### config.mk
export PLATFORM = asap7
export DESIGN_NAME = cyber_player
export DESIGN_NICKNAME = d
export VERILOG_FILES = /design/src/rtl/cyber_player_pkg.sv /design/src/rtl/lfsr10.sv /design/src/rtl/cyber_player.sv
export SDC_FILE = /design/constraint.sdc
export NUM_CORES = 1
export LEC_CHECK = 0
export BUFFER_PORTS_ARGS = -buffer_cell BUFx2_ASAP7_75t_R
export CORE_MARGIN = 1.2
export CORE_UTILIZATION = 52
export CORNER = BC
export CTS_CLUSTER_SIZE = 12
export DETAILED_ROUTE_END_ITERATION = 12
export HOLD_SLACK_MARGIN = 6.0
export PLACE_DENSITY = 0.79
export SYNTH_ARGS = -nofsm -noshare
export SYNTH_HDL_FRONTEND = slang
export SYNTH_SLANG_ARGS = --single-unit
export TNS_END_PERCENT = 50
### constraint.sdc
# times in ps, capacitances in fF
create_clock -name clk -period 160 [get_ports clk]
set_clock_uncertainty 5 [all_clocks]
set_input_delay 8 -clock clk [delete_from_list [all_inputs] [get_ports clk]]
set_output_delay 8 -clock clk [all_outputs]
set_load 0.5 [all_outputs]
### src/rtl/cyber_player_pkg.sv
// Shared types and constants for the cyber_player automated opponent.
package cyber_player_pkg;

  typedef enum logic {
    IDLE = 1'b0,
    COOL = 1'b1
  } state_e;

  localparam int unsigned LFSR_WIDTH   = 10;
  localparam int unsigned LFSR_TAP_HI  = 9;
  localparam int unsigned LFSR_TAP_LO  = 6;
  localparam logic [9:0]  DEFAULT_SEED = 10'h001;

endpackage

### src/rtl/lfsr10.sv
// Fibonacci LFSR (x^10+x^7+1), shifts left, advances only when enabled.
// Optional lockup guard under LFSR_LOCKUP_GUARD_EN reseeds from the all-zero state.
module lfsr10
  import cyber_player_pkg::*;
#(
  parameter int unsigned      WIDTH = LFSR_WIDTH,
  parameter logic [WIDTH-1:0] SEED  = WIDTH'(DEFAULT_SEED)
) (
  input  logic             clk,
  input  logic             reset,
  input  logic             enable,
  output logic [WIDTH-1:0] q
);

  logic             fb_c;
  logic [WIDTH-1:0] q_next_c;

  // Next state: shift in feedback, or reseed when stuck at zero if guarded
  always_comb begin
    fb_c     = q[LFSR_TAP_HI] ^ q[LFSR_TAP_LO];
    q_next_c = {q[WIDTH-2:0], fb_c};
`ifdef LFSR_LOCKUP_GUARD_EN
    if (q == '0) begin
      q_next_c = (SEED == '0) ? WIDTH'(DEFAULT_SEED) : SEED;
    end
`endif
  end

  always_ff @(posedge clk or negedge reset) begin
    if (!reset) begin
      q <= SEED;
    end else if (enable) begin
      q <= q_next_c;
    end
  end

endmodule

### src/rtl/cyber_player.sv
// Automated button-game opponent: registered threshold compare against an LFSR
// operand, turned into rate-limited press pulses. Optional macro: LFSR_LOCKUP_GUARD_EN.
module cyber_player
  import cyber_player_pkg::*;
#(
  parameter int unsigned      WIDTH    = LFSR_WIDTH,
  parameter logic [WIDTH-1:0] SEED     = WIDTH'(DEFAULT_SEED),
  parameter int unsigned      COOLDOWN = 4
) (
  input  logic             clk,
  input  logic             reset,
  input  logic             enable,
  input  logic [WIDTH-1:0] threshold,
  output logic [WIDTH-1:0] rand_val,
  output logic             cmp_gt,
  output logic             press
);

  localparam int unsigned CNT_W = $clog2(COOLDOWN + 1);

  state_e           state_q, state_d;
  logic [CNT_W-1:0] cnt_q, cnt_d;
  logic             press_d;
  logic [WIDTH:0]   diff_c;
  logic             gt_c;

  lfsr10 #(
    .WIDTH (WIDTH),
    .SEED  (SEED)
  ) u_lfsr (
    .clk    (clk),
    .reset  (reset),
    .enable (enable),
    .q      (rand_val)
  );

  // A borrow out of rand_val - threshold means threshold is strictly greater
  always_comb begin
    diff_c = {1'b0, rand_val} - {1'b0, threshold};
    gt_c   = diff_c[WIDTH];
  end

  // Press FSM next state: fire from IDLE, then hold off for COOLDOWN cycles
  always_comb begin
    state_d = state_q;
    cnt_d   = cnt_q;
    press_d = 1'b0;
    if (!enable) begin
      state_d = IDLE;
      cnt_d   = '0;
    end else begin
      case (state_q)
        IDLE: begin
          if (cmp_gt) begin
            press_d = 1'b1;
            cnt_d   = CNT_W'(COOLDOWN);
            state_d = COOL;
          end
        end
        COOL: begin
          cnt_d = cnt_q - CNT_W'(1);
          if (cnt_q == CNT_W'(1)) begin
            state_d = IDLE;
          end
        end
        default: begin
          state_d = IDLE;
          cnt_d   = '0;
        end
      endcase
    end
  end

  always_ff @(posedge clk or negedge reset) begin
    if (!reset) begin
      state_q <= IDLE;
      cnt_q   <= '0;
      press   <= 1'b0;
      cmp_gt  <= 1'b0;
    end else begin
      state_q <= state_d;
      cnt_q   <= cnt_d;
      press   <= press_d;
      cmp_gt  <= gt_c;
    end
  end

endmodule

==> out/metrics.csv, run 1 <==
stage,metric,value,unit
critical_path,startpoint_type,flop,
place,place_area,16.0,um^2
critical_path,critPathRequiredTime,177,ps
logic_synthesis,synth-xor-area-share,0.0268,
place,io_buffers,24,
global_route,track_usage,0.0578,
sta,timing.slew.headroom,0.755,
clocking,htreeDepth,1,
route,final_antenna_net_count,0,
power,peakVddDrop,9.87,mV
route,drc_errors,0,
cells_and_area,final_area,16.9,um^2
critical_path,cp_num_buf_inv,0,
clocking,cts_tree,done,
power,leakage,8.19,nW
power,total_power,0.000490,W
sta,fmax,6720,MHz
logic_synthesis,synth_top_area_cell,DFFASRHQNx1,
power,clockPowerShare,0.209,
critical_path,cp_slowest_cell,DFFASRHQNx1,
logic_synthesis,yosysWarnings,1,
clocking,cts_buffers,3,
power,p_sw_frac,0.320,
route,wire_per_inst,1.33,um
critical_path,critical_path.endpoint_type,flop,
logic_synthesis,synth-compound-area-share,0.244,
floorplanning,start_util,0.561,
global_route,grt_pass1_vias,915,
sta,worstMarginPinSlew,78.3,ps
critical_path,cpLargestDelayFamily,compound AO/OA/AOI/OAI gates,
critical_path,cp_data_arrival_time,166,ps
logic_synthesis,ys_types,23,
critical_path,startpoint,u_lfsr.q[3],
floorplanning,ios,25,
logic_synthesis,synth_comb_area_leader,compound AO/OA/AOI/OAI gates,
cells_and_area,final_common_cell,BUFx2,
global_route,grt_pass1_wl,381,um
floorplanning,dieWidth,7.30,um
cells_and_area,layout_common_cells,"BUFx2 (33), DFFASRHQNx1 (16), TIEHIx1 (16), INVx1 (15), OA21x2 (13)",
clocking,cts-root-buf,BUFx2,
route,drt_iter0_markers,42,
sta,slew_violations,0,
critical_path,r2r_setup_slack,11,ps
cells_and_area,final_layout_size_suffix_gt1_frac,0.463,
sta,setup-tns-final,0,ps
logic_synthesis,ys_top_cells_by_area,"DFFASRHQNx1 (48%), OA21x2 (11%), NAND2x1 (7.7%)",
sta,setup_viol,0,
floorplanning,dieArea,53.3,um^2
power,power_frac_comb,0.374,
cells_and_area,fin_nets,150,
global_route,grt_max_degree,26,
power,p_sw,0.000157,W
place,dp.cells,160,
sta,finalHoldViolCount,0,
logic_synthesis,avgSynthCellArea,0.145,um^2
min_path,hold_class,input port to async pin,
route,routed-via-count,909,
status,status,finished clean,
critical_path,cp_cell_sequence,AO22x1 > OA222x2 > AO211x2 > OA211x2,
route,finalWirelength,226,um
floorplanning,die_y,7.30,um
cells_and_area,finalNonFillerCells,170,
clocking,clock_sinks,16,
place,gp_congestion,0.503,
sta,rsz0062_at_grt,no,
clocking,cts_setup_buffers,0,
power,p_int,0.000333,W
critical_path,crit_fanout,3,
cells_and_area,n_antenna_cell,0,
route,drt_pass1_iterations,4,
flow_run,maxCapViolations,0,
route,vias_per_cell,5.35,
critical_path,critical-path-max-stage-delay,47,ps
clocking,insertion_delay,33,ps
sta,period_share,0.930,
critical_path,critPathKind,flop to flop,
clocking,cts_buffer_depth,2,
logic_synthesis,synth_area,12.5,um^2
logic_synthesis,syn_inst,86,
global_route,overflow,0,
floorplanning,coreArea,22.3,um^2
logic_synthesis,ys_seq_elements,16,
floorplanning,rows,17,
critical_path,r2r_start,u_lfsr.q[3],
cells_and_area,area_growth,34.8,%
clocking,clkTransAtPathRegs,22,ps
sta,min_period,149,ps
logic_synthesis,synth_top_cell_area_share,0.485,
logic_synthesis,seq_area_frac_synth,0.485,
place,dpl.hpwl,177,um
power,power_frac_seq,0.417,
logic_synthesis,yosys.area_share.adder,0.0105,
power,p_per_area,29000,nW/um^2
logic_synthesis,yosys.area_share.simple,0.155,
==> per-layer routing <==
layer	global-route usage	up-vias	routed length, um
M1	-	367	-
M2	0.118	473	88
M3	0.112	52	106
M4	0.0211	17	17
M5	0.0325	0	14
M6	0	0	0
M7	0	-	0
==> tightest hold or removal path: stages <==
cell,delay (ps)
BUFx2,10
BUFx2,11
BUFx2,11
BUFx2,28
==> sequential cells by signal, indices dropped and copies added, names as in the netlist <==
register	cells
cnt_q	3
u_lfsr.q	10
state_q	1
cmp_gt	1
press	1
==> power by group through the flow <==
stage / registers, W / logic [W] / clock network [W]
after floorplan: 0.000207 / 0.000124 / 0
after CTS: 0.000204 / 0.000185 / 0.000103
after global routing: 0.000207 / 0.000193 / 0.000110
after global placement: 0.000207 / 0.000178 / 0
after detailed placement: 0.000208 / 0.000180 / 0
final: 0.000204 / 0.000183 / 0.000102
==> synth_stat cells <==
cell and n:
AO21x1 2, OR2x2 2, OA22x2 2, AO211x2 1
OA222x2 1, AO222x2 1, XNOR2x2 1, BUFx2 3
AO22x1 2, OR4x1 1, INVx3 1, XNOR2x1 1
AND3x1 4, INVx1 15, TIEHIx1 1, OA211x2 1
NAND2x1 11, MAJx2 1, AND2x2 1, DFFASRHQNx1 16
NOR2x1 3, AO221x1 2, OA21x2 13
==> cell families after synthesis <==
group / after synthesis
other: 1
xor gates and xnor gates: 2
adders and majority gates: 1
AOI/OAI and AO/OA: 25
buffers and inverters: 19
and+or+nand+nor: 22
DFF: 16
==> metrics by stage <==
step | util | hold WS (ps) | worst slack, ps
2_1_floorplan | - | -22.8 | 10.6
3_3_place_gp | 0.719 | 8.99 | 15.5
3_5_place_dp | 0.719 | 9.58 | 13.6
4_1_cts | 0.756 | 7.55 | 11.9
5_1_grt | 0.756 | 6.01 | 9.09
6_report | 0.756 | 6.95 | 11.3
==> path summary, 6_finish.rpt <==
check | endpoint | depth (start not counted)
max in group asynchronous | u_lfsr.q[0] | 4
setup / recovery | cmp_gt | 4
hold reg to reg | u_lfsr.q[8] | 2
hold / removal | u_lfsr.q[8] | 4
min in group clk | cmp_gt | 3
setup reg to reg | cmp_gt | 4
==> area by class of cell <==
type / count / area [um^2]
fill: 119 / 5.44
sequential: 16 / 6.07
tap: 34 / 0.991
clock buffer: 4 / 0.394
multi-input combinational: 50 / 5.45
timing repair buffer: 34 / 2.54
inverter: 16 / 0.729
tie: 16 / 0.700
==> what timing repair did <==
action,CTS,global route
hold buffers,6,0
gates resized for setup,0,0
endpoints found under the hold margin,20,0
(Power assumes the default switching activity.)
==> inputs of run 2 (changes only) <==
Settings changed: CELL_PAD_IN_SITES_DETAIL_PLACEMENT set to 1, CELL_PAD_IN_SITES_GLOBAL_PLACEMENT set to 2, CORE_UTILIZATION 52 to 34, PLACE_DENSITY 0.79 to unset, PLACE_DENSITY_LB_ADDON set to 0.1.
==> out/metrics.csv, run 2 (same netlist as run 1, synthesis figures left out) <==
stage,metric,value,unit,change
critical_path,critical_path.endpoint_type,flop,,unchanged
sta,period_share,0.953,,was 0.930
floorplanning,coreArea,34.0,um^2,was 22.3 um^2
critical_path,cp_cell_sequence,AO22x1 > AO221x1 > AO211x2 > OA211x2,,was AO22x1 > OA222x2 > AO211x2 > OA211x2
sta,timing.slew.headroom,0.751,,was 0.755
sta,setup-tns-final,0,ps,unchanged
route,routedLengthm2,102,um,was 88 um
power,clockPowerShare,0.209,,about the same
clocking,clkTransAtPathRegs,22,ps,about the same
route,maxUsedRoutingLayer,M5,,unchanged
route,vias_per_cell,5.30,,was 5.35
critical_path,cp_data_arrival_time,168,ps,was 166 ps
sta,worstMarginPinSlew,79.7,ps,was 78.3 ps
cells_and_area,final_common_cell,BUFx2,,unchanged
cells_and_area,largest_reg_flops,10,,unchanged
sta,finalHoldViolCount,0,,unchanged
cells_and_area,finalNonFillerCells,180,,was 170
floorplanning,die_y,8.47,um,was 7.30 um
critical_path,cpLargestDelayFamily,compound AO/OA/AOI/OAI gates,,unchanged
route,finalWirelength,269,um,was 226 um
critical_path,critPathRequiredTime,175,ps,was 177 ps
floorplanning,start_util,0.368,,was 0.561
power,peakVddDrop,4.89,mV,was 9.87 mV
critical_path,critPathKind,flop to flop,,unchanged
route,wire_per_inst,1.49,um,was 1.33 um
flow_run,maxCapViolations,0,,unchanged
clocking,cts_buffers,3,,unchanged
cells_and_area,final_layout_size_suffix_gt1_frac,0.471,,was 0.463
critical_path,startpoint_type,flop,,unchanged
clocking,htreeDepth,1,,unchanged
power,power_frac_seq,0.404,,was 0.417
sta,holdWs,7.07,ps,was 6.95 ps
clocking,cts_tree,done,,unchanged
power,leakage,8.34,nW,was 8.19 nW
global_route,overflow,0,,unchanged
critical_path,crit_fanout,4,,was 3
critical_path,critical-path-max-stage-delay,52,ps,was 47 ps
cells_and_area,fin_nets,152,,was 150
global_route,grt_pass1_wl,446,um,was 381 um
min_path,hold_class,input port to async pin,,unchanged
route,drc_errors,0,,unchanged
status,status,finished clean,,unchanged
sta,fmax,6550,MHz,was 6720 MHz
power,power_frac_comb,0.387,,was 0.374
place,gp_congestion,0.498,,was 0.503
sta,setup_viol,0,,unchanged
route,wl_m4,22,um,was 17 um
floorplanning,dieWidth,8.47,um,was 7.30 um
sta,slew_violations,0,,unchanged
power,p_sw,0.000161,W,was 0.000157 W
place,io_buffers,24,,unchanged
cells_and_area,area_growth,38.1,%,was 34.8%
cells_and_area,reg_top3,"u_lfsr.q (10), cnt_q (3)",,unchanged
critical_path,cp_num_buf_inv,0,,unchanged
global_route,grt_pass1_vias,991,,was 915
route,routed-via-count,954,,was 909
cells_and_area,top_register,u_lfsr.q,,unchanged
sta,min_period,153,ps,was 149 ps
clocking,cts_setup_buffers,0,,unchanged
critical_path,cp_slowest_cell,DFFASRHQNx1,,unchanged
clocking,cts_buffer_depth,2,,unchanged
clocking,insertion_delay,33,ps,about the same
global_route,grt_max_degree,26,,unchanged
power,p_int,0.000337,W,was 0.000333 W
place,dpl.hpwl,203,um,was 177 um
cells_and_area,n_antenna_cell,0,,unchanged
sta,rsz0062_at_grt,no,,unchanged
clocking,clock_sinks,16,,unchanged
place,dp.cells,170,,was 160
route,drt_iter0_markers,21,,was 42
floorplanning,rows,21,,was 17
global_route,track_usage,0.0512,,was 0.0578
power,p_per_area,28900,nW/um^2,"was 29,000 nW/um^2"
route,final_antenna_net_count,0,,unchanged
route,m3_length,128,um,was 106 um
cells_and_area,layout_common_cells,"BUFx2 (33), DFFASRHQNx1 (16), TIEHIx1 (16), INVx1 (15), OA21x2 (13)",,unchanged
route,drt_pass1_iterations,2,,was 4
power,p_sw_frac,0.324,,was 0.320
floorplanning,dieArea,71.7,um^2,was 53.3 um^2
clocking,cts-root-buf,BUFx2,,unchanged
floorplanning,ios,25,,unchanged
[run 2: area by class of cell]
class | instances | area [um^2]
fill | 262 | 16.7
sequential | 16 | 6.07
multi-input combinational | 50 | 5.45
timing repair buffer | 36 | 2.71
tap | 42 | 1.22
inverter | 16 | 0.729
tie | 16 | 0.700
clock buffer | 4 | 0.394
[run 2: per-stage QoR]
| stage | cell area [um^2] | worst slack [ps] | utilization | power [W] |
|---|---|---|---|---|
| after floorplan | 13.2 | 10.6 | - | 0.000331 |
| after global placement | 16.4 | 14.8 | 0.484 | 0.000393 |
| after detailed placement | 16.4 | 13.2 | 0.484 | 0.000394 |
| after CTS | 17.3 | 7.62 | 0.508 | 0.000502 |
| after global routing | 17.3 | 3.67 | 0.508 | 0.000520 |
| final | 17.3 | 7.44 | 0.508 | 0.000499 |
[run 2: path summary, 6_finish.rpt]
path                               from           to  slack [ps]  depth (start not counted)
max                         u_lfsr.q[1]       cmp_gt           7                          4
min                               reset  u_lfsr.q[8]           7                          4
max reg2reg                 u_lfsr.q[1]       cmp_gt           7                          4
min reg2reg                      cmp_gt        press          42                          2
max in group asynchronous         reset  u_lfsr.q[0]         112                          4
min in group clk           threshold[7]       cmp_gt           8                          3
[run 2: tightest hold or removal path, delay by kind of cell]
family,cells,cell delay (ps)
buffers and inverters,4,62
[run 2: layer usage]
layer	up-vias	track usage
M1	371	-
M2	522	0.0981
M3	47	0.104
M4	14	0.0227
M5	0	0.0274
M6	0	0
M7	-	0
[run 2: timing repair]
| action | 4_1_cts | 5_1_grt |
|---|---|---|
| hold buffers | 6 | 0 |
| endpoints found under the hold margin | 19 | 0 |
| gates resized for setup | 0 | 0 |
[run 2: power groups by stage]
| stage | combinational, W | clock (W) | sequential (W) |
|---|---|---|---|
| after floorplan | 0.000124 | 0 | 0.000207 |
| after global placement | 0.000188 | 0 | 0.000205 |
| after detailed placement | 0.000189 | 0 | 0.000206 |
| after CTS | 0.000195 | 0.000105 | 0.000202 |
| after global routing | 0.000205 | 0.000111 | 0.000204 |
| final | 0.000193 | 0.000104 | 0.000201 |
==> inputs of run 3 (changes only) <==
Settings changed: ABC_AREA set to 1, CORE_UTILIZATION 34 to 30.
==> out/metrics.csv, run 3 <==
stage,metric,value,unit,change
status,status,finished clean,,unchanged
logic_synthesis,ys_top_cells_by_area,"DFFASRHQNx1 (45%), NOR2x1 (9.0%), AO21x1 (8.4%)",,"was DFFASRHQNx1 (48%), OA21x2 (11%), NAND2x1 (7.7%)"
global_route,overflow,0,,unchanged
cells_and_area,largest_reg_flops,10,,unchanged
global_route,grt_max_degree,21,,was 26
cells_and_area,n_antenna_cell,0,,unchanged
route,routed-via-count,981,,was 954
route,m3_length,118,um,was 128 um
logic_synthesis,synth-compound-area-share,0.207,,was 0.244
cells_and_area,top_register,u_lfsr.q,,unchanged
global_route,grt_pass1_vias,997,,was 991
route,finalWirelength,273,um,was 269 um
logic_synthesis,yosys.area_share.simple,0.210,,was 0.155
critical_path,critPathKind,flop to flop,,unchanged
clocking,cts-root-buf,BUFx2,,unchanged
logic_synthesis,synth_area,13.6,um^2,was 12.5 um^2
clocking,clkTransAtPathRegs,23,ps,was 22 ps
logic_synthesis,synth_top_cell_area_share,0.445,,was 0.485
floorplanning,start_util,0.316,,was 0.368
sta,worstMarginPinSlew,55.3,ps,was 79.7 ps
route,drc_errors,0,,unchanged
cells_and_area,final_common_cell,BUFx2,,unchanged
logic_synthesis,synth_top_area_cell,DFFASRHQNx1,,unchanged
place,dp.cells,183,,was 170
logic_synthesis,ys_top_cells_by_count,"DFFASRHQNx1 (16), INVx1 (16), NOR2x1 (14)",,"was DFFASRHQNx1 (16), INVx1 (15), OA21x2 (13)"
floorplanning,dieArea,83.5,um^2,was 71.7 um^2
cells_and_area,reg_top3,"u_lfsr.q (10), cnt_q (3)",,unchanged
route,wl_m4,19,um,was 22 um
cells_and_area,fin_nets,164,,was 152
sta,timing.slew.headroom,0.827,,was 0.751
clocking,cts_tree,done,,unchanged
sta,rsz0062_at_grt,no,,unchanged
cells_and_area,area_growth,35.3,%,was 38.1%
route,vias_per_cell,4.95,,was 5.30
place,dpl.hpwl,207,um,was 203 um
sta,setup-tns-final,0,ps,unchanged
clocking,insertion_delay,33,ps,about the same
logic_synthesis,synth-xor-area-share,0.0353,,was 0.0268
critical_path,cp_data_arrival_time,169,ps,was 168 ps
sta,setup_viol,0,,unchanged
floorplanning,die_y,9.14,um,was 8.47 um
critical_path,cp_slowest_cell,DFFASRHQNx1,,unchanged
critical_path,startpoint_type,flop,,unchanged
cells_and_area,final_layout_size_suffix_gt1_frac,0.367,,was 0.471
route,drt_pass1_iterations,2,,unchanged
critical_path,cp_num_buf_inv,3,,was 0
logic_synthesis,synthFlopType,DFFASRHQNx1,,unchanged
power,peakVddDrop,3.99,mV,was 4.89 mV
power,leakage,8.46,nW,was 8.34 nW
min_path,hold_class,input port to flop,,was input port to async pin
critical_path,crit_fanout,3,,was 4
sta,slew_violations,0,,unchanged
critical_path,critPathRequiredTime,178,ps,was 175 ps
logic_synthesis,seq_area_frac_synth,0.445,,was 0.485
logic_synthesis,syn_inst,98,,was 86
logic_synthesis,ys_types,28,,was 23
logic_synthesis,ys_seq_elements,16,,unchanged
floorplanning,dieWidth,9.14,um,was 8.47 um
floorplanning,ios,25,,unchanged
logic_synthesis,synthArstFlopShare,1.00,,unchanged
cells_and_area,layout_common_cells,"BUFx2 (36), INVx1 (16), DFFASRHQNx1 (16), TIEHIx1 (16), NOR2x1 (14)",,"was BUFx2 (33), DFFASRHQNx1 (16), TIEHIx1 (16), INVx1 (15), OA21x2 (13)"
logic_synthesis,yosysWarnings,1,,unchanged
clocking,cts_buffers,3,,unchanged
route,drt_iter0_markers,11,,was 21
sta,finalHoldViolCount,0,,unchanged
route,maxUsedRoutingLayer,M5,,unchanged
critical_path,critical-path-max-stage-delay,54,ps,was 52 ps
sta,fmax,6600,MHz,was 6550 MHz
place,io_buffers,24,,unchanged
cells_and_area,finalNonFillerCells,198,,was 180
clocking,cts_buffer_depth,2,,unchanged
logic_synthesis,synth_comb_area_leader,simple AND/OR/NAND/NOR gates,,was compound AO/OA/AOI/OAI gates
route,routedLengthm2,125,um,was 102 um
logic_synthesis,avgSynthCellArea,0.139,um^2,was 0.145 um^2
critical_path,critical_path.endpoint_type,flop,,unchanged
global_route,track_usage,0.0418,,was 0.0512
clocking,clock_sinks,16,,unchanged
floorplanning,rows,24,,was 21
critical_path,cpLargestDelayFamily,flip-flops,,was compound AO/OA/AOI/OAI gates
cells_and_area,n_fill_cell,304,,was 262
critical_path,cp_cell_sequence,INVx3 > NAND2x1 > NAND2x1 > AOI21x1 > OAI21x1 > BUFx2 > AOI21x1 > BUFx2,,was AO22x1 > AO221x1 > AO211x2 > OA211x2
sta,period_share,0.947,,was 0.953
global_route,grt_pass1_wl,452,um,was 446 um
place,gp_congestion,0.495,,was 0.498
route,wire_per_inst,1.38,um,was 1.49 um
clocking,htreeDepth,1,,unchanged
floorplanning,coreArea,43.0,um^2,was 34.0 um^2
sta,min_period,152,ps,was 153 ps
flow_run,maxCapViolations,0,,unchanged
logic_synthesis,yosys.area_share.adder,0.00964,,was 0.0105
power,p_per_area,33900,nW/um^2,"was 28,900 nW/um^2"
route,final_antenna_net_count,0,,unchanged
[run 3: changes by cell type in the layout (fill, tap and decap cells not counted), moves of 3 or more]
| cell | change |
|---|---|
| OA21x2 | -13 |
| AO21x1 | +11 |
| NOR2x1 | +11 |
| NAND2x1 | -5 |
| AND3x1 | -4 |
| BUFx2 | +3 |
| BUFx3 | -3 |
| OAI21x1 | +3 |
[run 3: worst register-to-register path: cells and delay by family, from the launching register on]
family	cells	stage delay, ps
flip-flops	1	54
AO/OA/AOI/OAI	3	26
AND/OR/NAND/NOR	2	19
buffers and inverters	3	38
[run 3: cell type report]
type	count	area, um^2	area share
multi-input combinational	59	6.28	0.341
timing repair buffer	36	2.67	0.145
inverter	19	0.919	0.0498
sequential	16	6.07	0.329
tap	48	1.40	0.0759
tie	16	0.700	0.0380
clock buffer	4	0.394	0.0214
[run 3: what timing repair did]
item / in CTS / in global routing
resized for setup: 0 / 0
hold buffers: 9 / 0
hold endpoints to repair: 22 / 0
endpoints found under the setup margin: 0 / 1
setup buffers: 0 / 2
[run 3: through the flow]
step                utilization  hold WS (ps)  power, W  setup WS (ps)  instance area, um^2
floorplan                     -         -22.8  0.000442           32.4                 14.3
global placement          0.400          10.4  0.000502           26.9                 17.2
detailed placement        0.400          10.8  0.000506           23.2                 17.2
CTS                       0.424          6.31  0.000621           4.04                 18.3
global route              0.428          8.22  0.000655           1.87                 18.4
finish                    0.428          6.78  0.000625           8.43                 18.4
[run 3: report_power, final]
part	internal [W]	total [W]	switching [W]
Clock	0.0000534	0.000105	0.0000515
Combinational	0.000155	0.000269	0.000115
Sequential	0.000188	0.000250	0.0000625
Total	0.000396	0.000625	0.000228
[run 3: kinds of logic (layout without fill, tap and decap cells)]
family | count (synthesis) | in the layout
AOI/OAI and AO/OA | 26 | 26
xor gates and xnor gates | 3 | 3
adders and majority gates | 1 | 1
buffers and inverters | 22 | 59
DFF | 16 | 16
other | 1 | 16
and+or+nand+nor | 29 | 29
[run 3: routing by layer]
layer / up-vias / GRT usage
M6: 0 / 0
M4: 14 / 0.0190
M7: - / 0
M3: 34 / 0.0708
M5: 0 / 0.0163
M2: 538 / 0.0987
M1: 395 / -
[run 3: worst paths after layout]
kind / start / slack, ps / endpoint / depth (start not counted)
setup / recovery: u_lfsr.q[1] / 8 / cmp_gt / 8
hold / removal: threshold[6] / 7 / cmp_gt / 5
setup reg to reg: u_lfsr.q[1] / 8 / cmp_gt / 8
hold reg to reg: cmp_gt / 43 / press / 1
max in group asynchronous: reset / 111 / u_lfsr.q[0] / 4
min in group asynchronous: reset / 10 / u_lfsr.q[1] / 4
